Note: the PDK is modified. The flow below ran on IHP SG13G2 with a modified .lib file, in which the cells' delays, pin capacitances and power were randomly rescaled. The results are therefore not those of the original IHP SG13G2. The other PDK files (.lef, .gds, wire RC) are unchanged.

$ cat src/rtl/uart_rx_ctrl.sv
// Receive-control stage of the UART receiver.
// This stage synchronises the serial line and detects the start edge. It runs the
// IDLE/RECEIVE/STOP_CHK/LOAD control FSM that gates the downstream bit timer.
// It also owns the received-byte buffer and its ready/overrun/framing flags.
module uart_rx_ctrl #(
  parameter int DATA_BITS = 8
) (
  input  logic                 clk,
  input  logic                 rst,
  input  logic                 serial_in,
  input  logic                 shift_enable,
  input  logic                 packet_done,
  input  logic [DATA_BITS-1:0] packet_data,
  input  logic                 stop_bit,
  input  logic                 data_read,
  output logic                 enable_timer,
  output logic [DATA_BITS-1:0] rx_data,
  output logic                 data_ready,
  output logic                 overrun_error,
  output logic                 framing_error
);

  typedef enum logic [1:0] {
    IDLE     = 2'd0,
    RECEIVE  = 2'd1,
    STOP_CHK = 2'd2,
    LOAD     = 2'd3
  } state_e;

  state_e               state_q, state_d;
  logic                 sync1_q, sync2_q, prev_q;
  logic                 start_edge;
  logic [DATA_BITS-1:0] rx_data_q, rx_data_d;
  logic                 data_ready_q, data_ready_d;
  logic                 overrun_q, overrun_d;
  logic                 framing_q, framing_d;

  // The bit timer generates its own sample strobes, so the control path never needs them.
  logic unused_shift_enable;
  assign unused_shift_enable = shift_enable;

  // A high-to-low transition of the synchronised line marks a candidate start bit.
  assign start_edge = prev_q & ~sync2_q;

  // Two-flop synchroniser plus previous-sample flop; all reset to the idle-high line level.
  always_ff @(posedge clk) begin
    if (rst) begin
      sync1_q <= 1'b1;
      sync2_q <= 1'b1;
      prev_q  <= 1'b1;
    end else begin
      sync1_q <= serial_in;
      sync2_q <= sync1_q;
      prev_q  <= sync2_q;
    end
  end

  // State register; reset aborts any packet in progress.
  always_ff @(posedge clk) begin
    if (rst) state_q <= IDLE;
    else     state_q <= state_d;
  end

  // Next-state logic; start edges outside IDLE are ignored, which gives glitch immunity mid-packet.
  always_comb begin
    state_d = state_q;
    case (state_q)
      IDLE:     if (start_edge)  state_d = RECEIVE;
      RECEIVE:  if (packet_done) state_d = STOP_CHK;
      STOP_CHK: state_d = stop_bit ? LOAD : IDLE;
      LOAD:     state_d = IDLE;
      default:  state_d = IDLE;
    endcase
  end

  // Moore timer enable plus next values of the buffer and flags.
  always_comb begin
    enable_timer = (state_q == RECEIVE);
    rx_data_d    = rx_data_q;
    data_ready_d = data_ready_q;
    overrun_d    = overrun_q;
    framing_d    = framing_q;

    if (state_q == IDLE && start_edge)      framing_d = 1'b0;
    if (state_q == STOP_CHK && !stop_bit)   framing_d = 1'b1;

    if (state_q == LOAD) begin
      // A load beats a coincident host read: the new byte is unread and no overrun is flagged.
      rx_data_d    = packet_data;
      data_ready_d = 1'b1;
      if (data_ready_q && !data_read) overrun_d = 1'b1;
    end else if (data_read && data_ready_q) begin
      data_ready_d = 1'b0;
      overrun_d    = 1'b0;
    end
  end

  // Output buffer and flag registers.
  always_ff @(posedge clk) begin
    if (rst) begin
      rx_data_q    <= {DATA_BITS{1'b1}};
      data_ready_q <= 1'b0;
      overrun_q    <= 1'b0;
      framing_q    <= 1'b0;
    end else begin
      rx_data_q    <= rx_data_d;
      data_ready_q <= data_ready_d;
      overrun_q    <= overrun_d;
      framing_q    <= framing_d;
    end
  end

  assign rx_data       = rx_data_q;
  assign data_ready    = data_ready_q;
  assign overrun_error = overrun_q;
  assign framing_error = framing_q;

endmodule

$ cat config.mk
export PLATFORM = ihp-sg13g2
export DESIGN_NAME = uart_rx_ctrl
export DESIGN_NICKNAME = d
export VERILOG_FILES = /design/src/rtl/uart_rx_ctrl.sv
export SDC_FILE = /design/constraint.sdc
export NUM_CORES = 1
export LEC_CHECK = 0
export BUFFER_PORTS_ARGS = -buffer_cell sg13g2_buf_2
export CORE_AREA = 20 20 83 86
export DETAILED_ROUTE_END_ITERATION = 8
export DIE_AREA = 0 0 103 106
export GPL_TIMING_DRIVEN = 0
export LIB_FILES = /design/modified/sg13g2_stdcell_typ_1p20V_25C.lib
export PLACE_DENSITY = 0.67
export SYNTH_ARGS = -nofsm -noshare
export SYNTH_HDL_FRONTEND = slang
export SYNTH_SLANG_ARGS = --single-unit
$ cat constraint.sdc
create_clock -name clk -period 0.8 [get_ports clk]
set_input_delay 0.16 -clock clk [delete_from_list [all_inputs] [get_ports clk]]
set_output_delay 0.16 -clock clk [all_outputs]
set_load 0.02 [all_outputs]
$ cat ihp-sg13g2_excerpts/config.mk
# Some lines of ihp-sg13g2/config.mk
# The design's config.mk overrides what is set with ?=.
export DONT_USE_CELLS += \
sg13g2_lgcp_1 \
sg13g2_sighold \
sg13g2_slgcp_1 \
sg13g2_dfrbp_2
export IO_PLACER_V ?= Metal2
export IO_PLACER_H ?= Metal3
export MIN_ROUTING_LAYER    ?= Metal2
export MAX_ROUTING_LAYER    ?= Metal5
$ cat ihp-sg13g2_excerpts/tech.lef
# Some lines of ihp-sg13g2/lef/sg13g2_tech.lef
LAYER Metal2
  TYPE ROUTING ;
  DIRECTION VERTICAL ;
  PITCH 0.48 ;
  WIDTH 0.20 ;
END Metal2
LAYER Metal3
  TYPE ROUTING ;
  DIRECTION HORIZONTAL ;
  PITCH 0.42 ;
  WIDTH 0.20 ;
END Metal3
LAYER Metal4
  TYPE ROUTING ;
  DIRECTION VERTICAL ;
  PITCH 0.48 ;
  WIDTH 0.20 ;
END Metal4
LAYER Metal5
  TYPE ROUTING ;
  DIRECTION HORIZONTAL ;
  PITCH 0.42 ;
  WIDTH 0.20 ;
END Metal5
# Some lines of ihp-sg13g2/lef/sg13g2_stdcell.lef
SITE CoreSite
  CLASS CORE ;
  SIZE 0.48 BY 3.78 ;
END CoreSite
$ cat ihp-sg13g2_excerpts/setRC.tcl
# Some lines of ihp-sg13g2/setRC.tcl
# kohm/um and pF/um, for estimates until the routed wires are extracted.
set_layer_rc -layer Metal2 -resistance 2.53519E-03 -capacitance 1.69121E-04
set_layer_rc -layer Metal3 -resistance 1.54329E-03 -capacitance 1.82832E-04
set_layer_rc -layer Metal4 -resistance 6.31424E-04 -capacitance 1.66454E-04
set_layer_rc -layer Metal5 -resistance 6.84051E-04 -capacitance 8.57431E-05
set_wire_rc -signal -resistance 2.07259E-03 -capacitance 1.73072E-04
set_wire_rc -clock -resistance 2.48603E-03 -capacitance 1.44812E-04
$ cat ihp-sg13g2_excerpts/modified/cells.lib
/* Modified .lib (not the original IHP SG13G2 values) */
/* Excerpt of the modified library that the flow read. It holds, for a selection of cell families,
   the type with the most instances after synthesis of the first run. Some cells of the worst setup
   path after synthesis of the first run are included. Delay tables are given for some arcs of that
   path, cut to the rows and columns near its slews and loads. Of an arc's conditions, only those
   that set its delay on the path are kept. The other tables are samples, cut to their first index
   points. Everything else is left out. */
/* /design/modified/sg13g2_stdcell_typ_1p20V_25C.lib (modified) */
library (sg13g2_stdcell_typ_1p20V_25C) {
  delay_model : table_lookup;
  capacitive_load_unit (1,pf);
  leakage_power_unit : "1pW";
  time_unit : "1ns";
  voltage_unit : "1V";
  input_threshold_pct_fall : 50;
  input_threshold_pct_rise : 50;
  nom_voltage : 1.2;
  output_threshold_pct_fall : 50;
  output_threshold_pct_rise : 50;
  slew_lower_threshold_pct_fall : 20;
  slew_lower_threshold_pct_rise : 20;
  slew_upper_threshold_pct_fall : 80;
  slew_upper_threshold_pct_rise : 80;
  power_lut_template (POWER_7x7ds1) {
    variable_1 : input_transition_time;
    variable_2 : total_output_net_capacitance;
  }
  lu_table_template (TIMING_DELAY_7x7ds1) {
    variable_1 : input_net_transition;
    variable_2 : total_output_net_capacitance;
  }
  power_lut_template (passive_POWER_7x1ds1) {
    variable_1 : input_transition_time;
  }
  cell (sg13g2_a21oi_1) {
    area : 9.072;
    cell_leakage_power : 69.831;
    pin (Y) {
      direction : "output";
      function : "!((A1*A2)+B1)";
      timing () {
        related_pin : "A1";
        timing_sense : negative_unate;
        timing_type : combinational;
        cell_rise (TIMING_DELAY_7x7ds1) {
          index_1 ("0.0186, 0.0966");
          index_2 ("0.001, 0.0234, 0.039");
          values ( \
            "0.0398737, 0.151898, 0.228426", \
            "0.0617506, 0.179488, 0.256376" \
          );
        }
      }
    }
    pin (A1) {
      direction : "input";
      capacitance : 0.0030742;
    }
    pin (A2) {
      direction : "input";
      capacitance : 0.00311048;
    }
    pin (B1) {
      direction : "input";
      capacitance : 0.00293586;
    }
  }
  cell (sg13g2_buf_8) {
    area : 23.5872;
    cell_leakage_power : 380.98;
    pin (X) {
      direction : "output";
      function : "A";
      timing () {
        related_pin : "A";
        timing_sense : positive_unate;
        timing_type : combinational;
        cell_rise (TIMING_DELAY_7x7ds1) {
          index_1 ("0.0186, 0.0966, 0.174");
          index_2 ("0.001, 0.1872");
          values ( \
            "0.0737489, 0.169899", \
            "0.123656, 0.221357", \
            "0.156124, 0.256418" \
          );
        }
      }
    }
    pin (A) {
      direction : "input";
      capacitance : 0.00967933;
    }
  }
  cell (sg13g2_dfrbpq_1) {
    area : 48.9888;
    cell_leakage_power : 301.204;
    pin (Q) {
      direction : "output";
      function : "IQ";
      timing () {
        related_pin : "CLK";
        timing_sense : non_unate;
        timing_type : rising_edge;
        cell_fall (TIMING_DELAY_7x7ds1) {
          index_1 ("0.0186, 0.0966");
          index_2 ("0.001, 0.0234");
          values ( \
            "0.152742, 0.207027", \
            "0.189975, 0.244384" \
          );
        }
      }
    }
    pin (CLK) {
      direction : "input";
      capacitance : 0.00382216;
      internal_power () {
        rise_power (passive_POWER_7x1ds1) {
          index_1 ("0.0186, 0.0966, 0.174");
          values ( \
            "0.0134771, 0.0130058, 0.013038" \
          );
        }
      }
    }
    pin (D) {
      direction : "input";
      capacitance : 0.00195908;
    }
    pin (RESET_B) {
      direction : "input";
      capacitance : 0.00701959;
    }
    ff (IQ,IQN) {
      clear : "RESET_B'";
      clocked_on : "CLK";
      next_state : "D";
    }
  }
  cell (sg13g2_inv_1) {
    area : 5.4432;
    cell_leakage_power : 64.2633;
    pin (Y) {
      direction : "output";
      function : "!(A)";
      timing () {
        related_pin : "A";
        timing_sense : negative_unate;
        timing_type : combinational;
        cell_rise (TIMING_DELAY_7x7ds1) {
          index_1 ("0.0186, 0.0966, 0.174");
          index_2 ("0.001, 0.0234, 0.039");
          values ( \
            "0.0298188, 0.123101, 0.185799", \
            "0.0577584, 0.1847, 0.249896", \
            "0.071716, 0.233493, 0.306294" \
          );
        }
      }
    }
    pin (A) {
      direction : "input";
      capacitance : 0.00389973;
    }
  }
  cell (sg13g2_mux2_1) {
    area : 18.144;
    cell_leakage_power : 187.218;
    pin (X) {
      direction : "output";
      function : "(!S*A0)+(S*A1)";
      timing () {
        related_pin : "S";
        timing_sense : negative_unate;
        timing_type : combinational;
        when : "(A0 * !A1)";
        cell_fall (TIMING_DELAY_7x7ds1) {
          index_1 ("0.0186, 0.0966");
          index_2 ("0.001, 0.0234");
          values ( \
            "0.199594, 0.294745", \
            "0.247668, 0.342716" \
          );
        }
      }
      internal_power () {
        related_pin : "S";
        rise_power (POWER_7x7ds1) {
          index_1 ("0.0186, 0.0966, 0.174");
          index_2 ("0.001, 0.0234");
          values ( \
            "0.00862293, 0.0089845", \
            "0.00853616, 0.00887939", \
            "0.00850652, 0.00878249" \
          );
        }
      }
    }
    pin (A0) {
      direction : "input";
      capacitance : 0.00358691;
    }
    pin (A1) {
      direction : "input";
      capacitance : 0.00372115;
    }
    pin (S) {
      direction : "input";
      capacitance : 0.0065149;
    }
  }
  cell (sg13g2_nand2_2) {
    area : 10.8864;
    pin (Y) {
      direction : "output";
      function : "!(A*B)";
      timing () {
        related_pin : "B";
        timing_sense : negative_unate;
        timing_type : combinational;
        cell_rise (TIMING_DELAY_7x7ds1) {
          index_1 ("0.0186, 0.0966");
          index_2 ("0.001, 0.0468");
          values ( \
            "0.0246127, 0.0903247", \
            "0.0487727, 0.133504" \
          );
        }
      }
    }
    pin (A) {
      direction : "input";
      capacitance : 0.00564754;
    }
    pin (B) {
      direction : "input";
      capacitance : 0.00577026;
    }
  }
  cell (sg13g2_nand2b_1) {
    area : 9.072;
    cell_leakage_power : 68.1675;
    pin (Y) {
      direction : "output";
      function : "!(!A_N*B)";
    }
    pin (A_N) {
      direction : "input";
      capacitance : 0.0022646;
    }
    pin (B) {
      direction : "input";
      capacitance : 0.00305562;
    }
  }
  cell (sg13g2_nor2b_1) {
    area : 9.072;
    cell_leakage_power : 84.6677;
    pin (Y) {
      direction : "output";
      function : "!(A+!B_N)";
      timing () {
        related_pin : "A";
        timing_sense : negative_unate;
        timing_type : combinational;
        cell_rise (TIMING_DELAY_7x7ds1) {
          index_1 ("0.0186, 0.0966, 0.174");
          index_2 ("0.001, 0.0234, 0.039");
          values ( \
            "0.0406203, 0.193301, 0.296994", \
            "0.0669922, 0.233864, 0.337689", \
            "0.0812087, 0.272322, 0.377785" \
          );
        }
      }
    }
    pin (A) {
      direction : "input";
      capacitance : 0.00301118;
    }
    pin (B_N) {
      direction : "input";
      capacitance : 0.00233391;
    }
  }
  cell (sg13g2_o21ai_1) {
    area : 9.072;
    cell_leakage_power : 86.1152;
    pin (Y) {
      direction : "output";
      function : "!((A1+A2)*B1)";
      timing () {
        related_pin : "A1";
        timing_sense : negative_unate;
        timing_type : combinational;
        cell_rise (TIMING_DELAY_7x7ds1) {
          index_1 ("0.0186, 0.0966, 0.174");
          index_2 ("0.001, 0.0234, 0.039");
          values ( \
            "0.0875624, 0.292951, 0.433589", \
            "0.124906, 0.335402, 0.47641", \
            "0.149188, 0.371732, 0.513257" \
          );
        }
      }
    }
    pin (A1) {
      direction : "input";
      capacitance : 0.00350641;
    }
    pin (A2) {
      direction : "input";
      capacitance : 0.00347422;
    }
    pin (B1) {
      direction : "input";
      capacitance : 0.00333802;
    }
  }
  cell (sg13g2_or2_1) {
    area : 9.072;
    cell_leakage_power : 94.2139;
    pin (X) {
      direction : "output";
      function : "(A+B)";
      timing () {
        related_pin : "B";
        timing_sense : positive_unate;
        timing_type : combinational;
        cell_fall (TIMING_DELAY_7x7ds1) {
          index_1 ("0.0186, 0.0966, 0.174");
          index_2 ("0.001, 0.0234");
          values ( \
            "0.0765545, 0.134208", \
            "0.105, 0.163423", \
            "0.125174, 0.184946" \
          );
        }
      }
      internal_power () {
        related_pin : "B";
        rise_power (POWER_7x7ds1) {
          index_1 ("0.0186, 0.0966");
          index_2 ("0.001, 0.0234, 0.039");
          values ( \
            "0.00603235, 0.0065025, 0.00649777", \
            "0.00572714, 0.00609366, 0.00615941" \
          );
        }
      }
    }
    pin (A) {
      direction : "input";
      capacitance : 0.00283906;
    }
    pin (B) {
      direction : "input";
      capacitance : 0.00264169;
    }
  }
  cell (sg13g2_tiehi) {
    area : 7.2576;
    cell_leakage_power : 30.1944;
    pin (L_HI) {
      direction : "output";
      function : "1";
    }
  }
}
Results with the modified .lib:
# Cells and area after synthesis of the first run, for the excerpt's cell types
[synth_cell_usage]
columns = ["cell_type", "n", "area_um2"]
rows = [
  ["dfrbpq_1", 16, 783.8],
  ["or2_1", 12, 108.9],
  ["mux2_1", 8, 145.2],
  ["a21oi_1", 4, 36.3],
  ["nand2b_1", 3, 27.2],
  ["nor2b_1", 2, 18.1],
  ["inv_1", 2, 10.9],
  ["buf_8", 1, 23.6],
  ["nand2_2", 1, 10.9],
  ["o21ai_1", 1, 9.1],
  ["tiehi", 1, 7.3],
  ["other types (6)", 8, 81.6],
  ["total", 59, 1262.7],
]

# Worst setup path after synthesis of the first run, arc by arc
# Ideal clock, no wire load.
[synth_launch]
path_type = "flip-flop to flip-flop"
launch_clk_at_ns = 0.0000
[synth_arcs]
columns = ["cell_type", "arc", "edges", "input_slew_ns", "fanout", "load_cap_pF", "arc_delay_ns"]
rows = [
  ["dfrbpq_1", "CLK -> Q", "rise -> fall", 0.0000, 5, 0.0162, 0.1807],
  ["nand2_2", "B -> Y", "fall -> rise", 0.0575, 1, 0.0098, 0.0512],
  ["buf_8", "A -> X", "rise -> rise", 0.0404, 10, 0.0586, 0.1176],
  ["mux2_1", "S -> X", "rise -> fall", 0.0568, 1, 0.0026, 0.2298],
  ["or2_1", "B -> X", "fall -> fall", 0.0510, 1, 0.0020, 0.0909],
]
[synth_capture]
arrival_time_ns = 0.6702
required_ns = 0.6821
setup_slack_ns = 0.0120

Results with the modified .lib:
==> summary.md, run 1 <==
| Metric | Value |
|---|---|
| Final nets | 130 |
| Minimum clock period | 0.933 ns |
| Place WS | -0.441 ns |
| Slew at the pin closest to its max-slew limit | 0.212 ns |
| CTS tree | done |
| Max-fanout violation count | 0 |
| Antenna cells | 0 |
| Longest Clk Path Bufs | 2 |
| Die H | around 110 um |
| Area after DPL | 0.00161 sq mm |
| Top cell family by delay on the critical path | flip-flops |
| CTS buffer count | 5 |
| Crit path setup slack, layout | -0.133 ns |
| Largest net degree at the start of global routing | 9 |
| Fillers | 219 |
| Post-synth cell types | 17 |
| Slowest CP cell | dfrbpq_2 |
| Routed Antenna Nets | 0 |
| Max Clk Rate | 1.07 GHz |
| Core Area | 0.00377 sq mm |
| Detailed placer's ending HPWL | between 1.5 and 2 mm |
| Sequential area share after synthesis | 62.1% |
| Final core area utilization | 51.8% |
| Std cell rows | 16 |
| First-pass GRT wire length | 3.72 mm |
| Post-Place Cells | 101 |
| Worst Path Buf+Inv | 1 |
| Iter 0 DRT Violations | 18 |
| DIE WIDTH | 103 um |
| Peak supply drop | around 4000 uV |
| Critical Path RT | 0.64 ns |
| Final Hold Viols | 0 |
| Power density over the cells | 838 mW/mm^2 |
| Total Routed Length | 2.59 mm |
| Total track usage | 3.38% |
| CP Max Fanout | 4 |
| Ratio of cells with drive above 1 in the final layout | between 40 and 50% |
| Input/output buffers | 25 |
| Storage cell area | 807 sq um |
| Ports | 27 |
| Critical path class | reg -> out |
| Global placer's final weighted congestion | 0.526 |
| Sink Count | 16 |
| Post-Layout Cell Count | 113 |
| Hold Buf Count CTS | 0 |
| H-tree level count | 2 |
| Router iterations before antenna repair | 2 |
| Clock transition at path regs | 0.08 ns |
| Cell area after synthesis | 0.00126 sq mm |
| Number of global-route vias before repair | 575 |
| Status | complete, but fails checks |
| Leak Pwr | a little under 70 nW |
| Synth warn | 1 |
| Finish-stage setup viols | 11 |
| Skew final | 0.00508 ns |
| Worst Path Arrival | 0.77 ns |
| # Taps | 0 |
| Initial Utilization | 33.5% |
| Finished Cell Area | 0.00195 sq mm |
| Vias per cell | 4.73 |
| GR Overflow Total | 0 |
| Failing checks | setup timing |
| Setup crit end kind | output pin |
| Full die area | 0.0109 sq mm |
| #FFs+latches synth | 16 |
| Vias | between 500 and 600 |
| Slew margin rel. | 91.6% |
| Multi-input gate area | 437 sq um |
| Overall Power | approximately 0.0016 W |
| Period utilisation layout | 117% |
| Worst-Skew Late Latency | 0.27 ns |
| Antenna violations before repair | 0 |
| Area growth, synth to finish | 54.7% |
| CP max stage delay | 0.22 ns |
| Crit path launch type | flip-flop |
| # Max-Cap Violations | 0 |
| Max-slew violations | 0 |
| Worst min-delay path class | in -> reg |
| Routed WL per cell | 22.9 um |
| Crit-path cells | nor2b_2 -> buf_8 |
| Syn Inst Count | 59 |
| Syn_area_per_cell | 21.4 sq um |
| Unrepaired setup endpoints after global routing | yes |
| Drt drc | 0 |
| Clock root buffer master | buf_2 |
-- final cells by class --
type	count	share of cell area [%]
repair buffers	35	27.1
plain buffers	1	0.371
tie cells	16	5.94
clock buffers	5	2.32
multi-input cells	38	22.4
inverters	2	0.557
flip-flops and latches	16	41.3
-- repair_timing --
| item | CTS | global route |
|---|---|---|
| resized for setup | 10 | 24 |
| pin swaps | 0 | 3 |
| endpoints found under the hold margin | 0 | 0 |
| endpoints found under the setup margin | 10 | 23 |
| setup buffers | 4 | 4 |
-- final timing paths --
check	startpoint	cells past startpoint	endpoint	slack, ns
worst max-delay path	state_q[0]	2	enable_timer	-0.13
worst min-delay path	serial_in	2	sync1_q	0.07
worst max register to register	state_q[0]	5	framing_error	-0.08
worst min register to register	sync1_q	1	sync2_q	0.29
-- through the flow --
stage	TNS (ns)	hold WS [ns]
after global routing	-1.28	0.0496
final	-0.647	0.0672
after floorplan	0	0.261
after global placement	-0.231	0.266
after CTS	-0.558	0.0605
after detailed placement	-3.83	0.274
-- placed cells by master (no fill, tap or decap), drive strengths merged --
cell,count
dfrbpq,16
or2,13
nor2,1
o21ai,1
nand2b,3
nand2,1
buf,41
tiehi,16
a21o,2
nand3,1
a22oi,2
nor2b,2
inv,2
mux2,8
a21oi,4
-- sequential cells by signal, indices dropped and copies added, names as in the netlist --
| name | flops |
|---|---|
| rx_data | 8 |
| state_q | 2 |
| data_ready | 1 |
| framing_error | 1 |
| overrun_error | 1 |
| prev_q | 1 |
| sync1_q | 1 |
| sync2_q | 1 |
-- metal layers --
layer   share of wire (%)  wire length [um]  track usage, %
Metal2                 58              1510            8.97
Metal4                  0                 0               0
Metal3                 42              1080            5.13
Metal5                  0                 0               0
-- cell families (layout without fill, tap and decap cells) --
group / count (synthesis) / after routing / share of synthesized area (%)
flip-flops: 16 / 16 / 62.1
AND/OR/NAND/NOR: 21 / 21 / 15.2
other: 1 / 16 / 0.575
buffers and inverters: 4 / 43 / 3.30
multiplexers: 8 / 8 / 11.5
AO/OA/AOI/OAI: 9 / 9 / 7.32
-- cells in the mapped netlist --
cell type | n | area [sq um]
buf_1 | 1 | 7.26
a22oi_1 | 2 | 21.7
nor2b_1 | 2 | 18.1
nand3_1 | 1 | 9.07
or2_1 | 12 | 109
inv_1 | 2 | 10.9
nor2_1 | 1 | 7.26
nand2b_1 | 3 | 27.2
a21o_1 | 2 | 25.4
a21oi_1 | 4 | 36.3
tiehi | 1 | 7.26
nand2_2 | 1 | 10.9
o21ai_1 | 1 | 9.07
mux2_1 | 8 | 145
buf_8 | 1 | 23.6
or2_2 | 1 | 10.9
dfrbpq_1 | 16 | 784
-- power breakdown --
part / internal (W) / total [W] / switching [W]
clock: 0.000112 / 0.000318 / 0.000206
combinational: 0.0000388 / 0.0000777 / 0.0000389
sequential: 0.00124 / 0.00124 / 0.00000423
total: 0.00139 / 0.00164 / 0.000249
(Power assumes the default switching activity.)
==> inputs of run 2 (changes only) <==
--- a/config.mk
+++ b/config.mk
@@ -12,6 +12,7 @@
 export GPL_TIMING_DRIVEN = 0
 export LIB_FILES = /design/modified/sg13g2_stdcell_typ_1p20V_25C.lib
 export PLACE_DENSITY = 0.67
+export RECOVER_POWER = 50
 export SYNTH_ARGS = -nofsm -noshare
 export SYNTH_HDL_FRONTEND = slang
 export SYNTH_SLANG_ARGS = --single-unit
Results with the modified .lib:
==> run 2 against run 1 <==
  * The run still ends with setup timing unresolved
  * Worst hold slack about the same
  * Power about the same
  * Design area about the same
  * Clock-buffer cell count unchanged
  * Largest cell class unchanged
  * Register-to-register slack about the same
  * Clock power about the same
==> summary.md, run 2 (synthesis gave the netlist of run 1 again) <==
| Metric | Value |
|---|---|
| Status | complete, but fails checks |
| Failing checks | setup timing |
| Router iterations before antenna repair | 2 (unchanged) |
| Worst-Skew Late Latency | 0.27 ns (about the same) |
| Routed Antenna Nets | 0 (unchanged) |
| Top cell family by delay on the critical path | flip-flops |
| Max-fanout violation count | 0 (unchanged) |
| DIE WIDTH | 103 um (unchanged) |
| Period utilisation layout | 117% (about the same) |
| # Taps | 0 (unchanged) |
| Unrepaired setup endpoints after global routing | yes |
| Max FFs per register | 8 (unchanged) |
| Metal2 wire length | 1.51 mm (+0.13%) |
| First-pass GRT wire length | 3.72 mm (unchanged) |
| Final core area utilization | 51.7% (about the same) |
| Iter 0 DRT Violations | 18 (unchanged) |
| Antenna cells | 0 (unchanged) |
| Std cell rows | 16 (unchanged) |
| Total track usage | 3.38% (unchanged) |
| Crit path setup slack, layout | -0.133 ns (-0.0000150 ns) |
| R2R depth | 5 (unchanged) |
| Minimum clock period | 0.933 ns (+0.0000150 ns) |
| Initial Utilization | 33.5% (unchanged) |
| Overall Power | 0.00164 W (about the same) |
| Sink Count | 16 (unchanged) |
| Setup crit end kind | output pin |
| CP max stage delay | 0.22 ns (about the same) |
| CP Max Fanout | 4 (unchanged) |
| Slew at the pin closest to its max-slew limit | 0.212 ns (+0.00000763 ns) |
| Most common cell after layout, fill and taps aside | buf_2 |
| Worst Path Arrival | 0.77 ns (about the same) |
| # Max-Cap Violations | 0 (unchanged) |
| Power density over the cells | 839 mW/mm^2 (about the same) |
| Slew margin rel. | 91.6% (about the same) |
| Input/output buffers | 25 (unchanged) |
| CTS buffer count | 5 (unchanged) |
| GR Overflow Total | 0 (unchanged) |
| Max Clk Rate | 1.07 GHz (about the same) |
| Worst Path Buf+Inv | 1 (unchanged) |
| Clock transition at path regs | 0.08 ns (about the same) |
| Crit path launch type | flip-flop |
| Worst Hold Depth | 2 (unchanged) |
| Metal3 wire length | 1.08 mm (-0.19%) |
| Leak Pwr | 69.0 nW (about the same) |
| Drt drc | 0 (unchanged) |
| Skew final | 0.00508 ns (+0.0000000300 ns) |
| Die H | 106 um (unchanged) |
| Antenna violations before repair | 0 (unchanged) |
| Slowest CP cell | dfrbpq_2 |
| Ports | 27 (unchanged) |
| Critical Path Stages | 2 (unchanged) |
| Critical path class | reg -> out |
| Core Area | 0.00377 sq mm (unchanged) |
| Area after DPL | 0.00161 sq mm (unchanged) |
| Final Hold Viols | 0 (unchanged) |
| Vias | 534 (unchanged) |
| Finished Cell Area | 0.00195 sq mm (about the same) |
| Peak supply drop | 4000 uV (about the same) |
| Ratio of cells with drive above 1 in the final layout | 43.4% (-0.88 points) |
| Full die area | 0.0109 sq mm (unchanged) |
| Total Routed Length | 2.59 mm (about the same) |
| Finish-stage setup viols | 11 (unchanged) |
| Hold Buf Count CTS | 0 (unchanged) |
| Routed WL per cell | 22.9 um (about the same) |
| Critical Path RT | 0.64 ns (about the same) |
| Clock root buffer master | buf_2 |
| Final nets | 130 (unchanged) |
| Max-slew violations | 0 (unchanged) |
| DR WL Metal4 | 0 um (unchanged) |
| Number of global-route vias before repair | 575 (unchanged) |
| Detailed placer's ending HPWL | 1.89 mm (unchanged) |
| Largest net degree at the start of global routing | 9 (unchanged) |
| CTS tree | done |
| Longest Clk Path Bufs | 2 (unchanged) |
| H-tree level count | 2 (unchanged) |
| Commonest cells after routing, fill and taps aside | buf_2, tiehi, dfrbpq_2, buf_8, or2_1 |
| Worst min-delay path class | in -> reg |
| Global placer's final weighted congestion | 0.526 (unchanged) |
| Crit-path cells | nor2b_2 -> buf_8 |
| Vias per cell | 4.73 (unchanged) |
| Area growth, synth to finish | 54.6% (about the same) |
## run 2: cell types whose count changed in the layout (fill, tap and decap cells not counted)
cell	before	now
buf_1	8	9
buf_2	19	18
## run 2: power breakdown
part           internal (W)  switching [W]   total, W
sequential          0.00124     0.00000423    0.00124
combinational     0.0000383      0.0000389  0.0000772
clock              0.000112       0.000206   0.000318
total               0.00139       0.000249    0.00164
## run 2: per-stage QoR
stage / TNS (ns) / worst slack [ns] / instances / hold WS [ns]
global route: -1.28 / -0.188 / 113 / 0.0496
global placement: -0.231 / -0.0310 / 99 / 0.266
detailed placement: -3.83 / -0.441 / 101 / 0.274
floorplan: 0 / 0.0120 / 74 / 0.261
finish: -0.648 / -0.133 / 113 / 0.0671
CTS: -0.558 / -0.146 / 109 / 0.0605
## run 2: metal layers
metal   share of wire, %  global-route usage, %  vias up
Metal5                 0                      0        -
Metal4                 0                      0        0
Metal3                42                   5.13        0
Metal2                58                   8.97      233
Metal1                 -                      -      301
## run 2: worst register-to-register path, stage delays in order, from the launching register on
cell      delay, ns
dfrbpq_2       0.22
buf_1          0.11
buf_8          0.11
or2_2          0.12
o21ai_1        0.12
a21oi_1        0.07
## run 2: layout make-up
type,count,area [sq um]
fillers,220,1820
flip-flops and latches,16,807
repair buffers,35,528
multi-input cells,38,437
tie cells,16,116
clock buffers,5,45.4
inverters,2,10.9
plain buffers,1,7.26
## run 2: repair_timing
item | in CTS | in global routing
setup endpoints to repair | 10 | 23
resized for setup | 10 | 24
setup buffers | 4 | 4
pin swaps | 0 | 3
## run 2: worst paths after layout
kind	startpoint	end	slack, ns
max	state_q[0]	enable_timer	-0.13
min	serial_in	sync1_q	0.07
max reg2reg	state_q[0]	framing_error	-0.08
min reg2reg	sync1_q	sync2_q	0.29
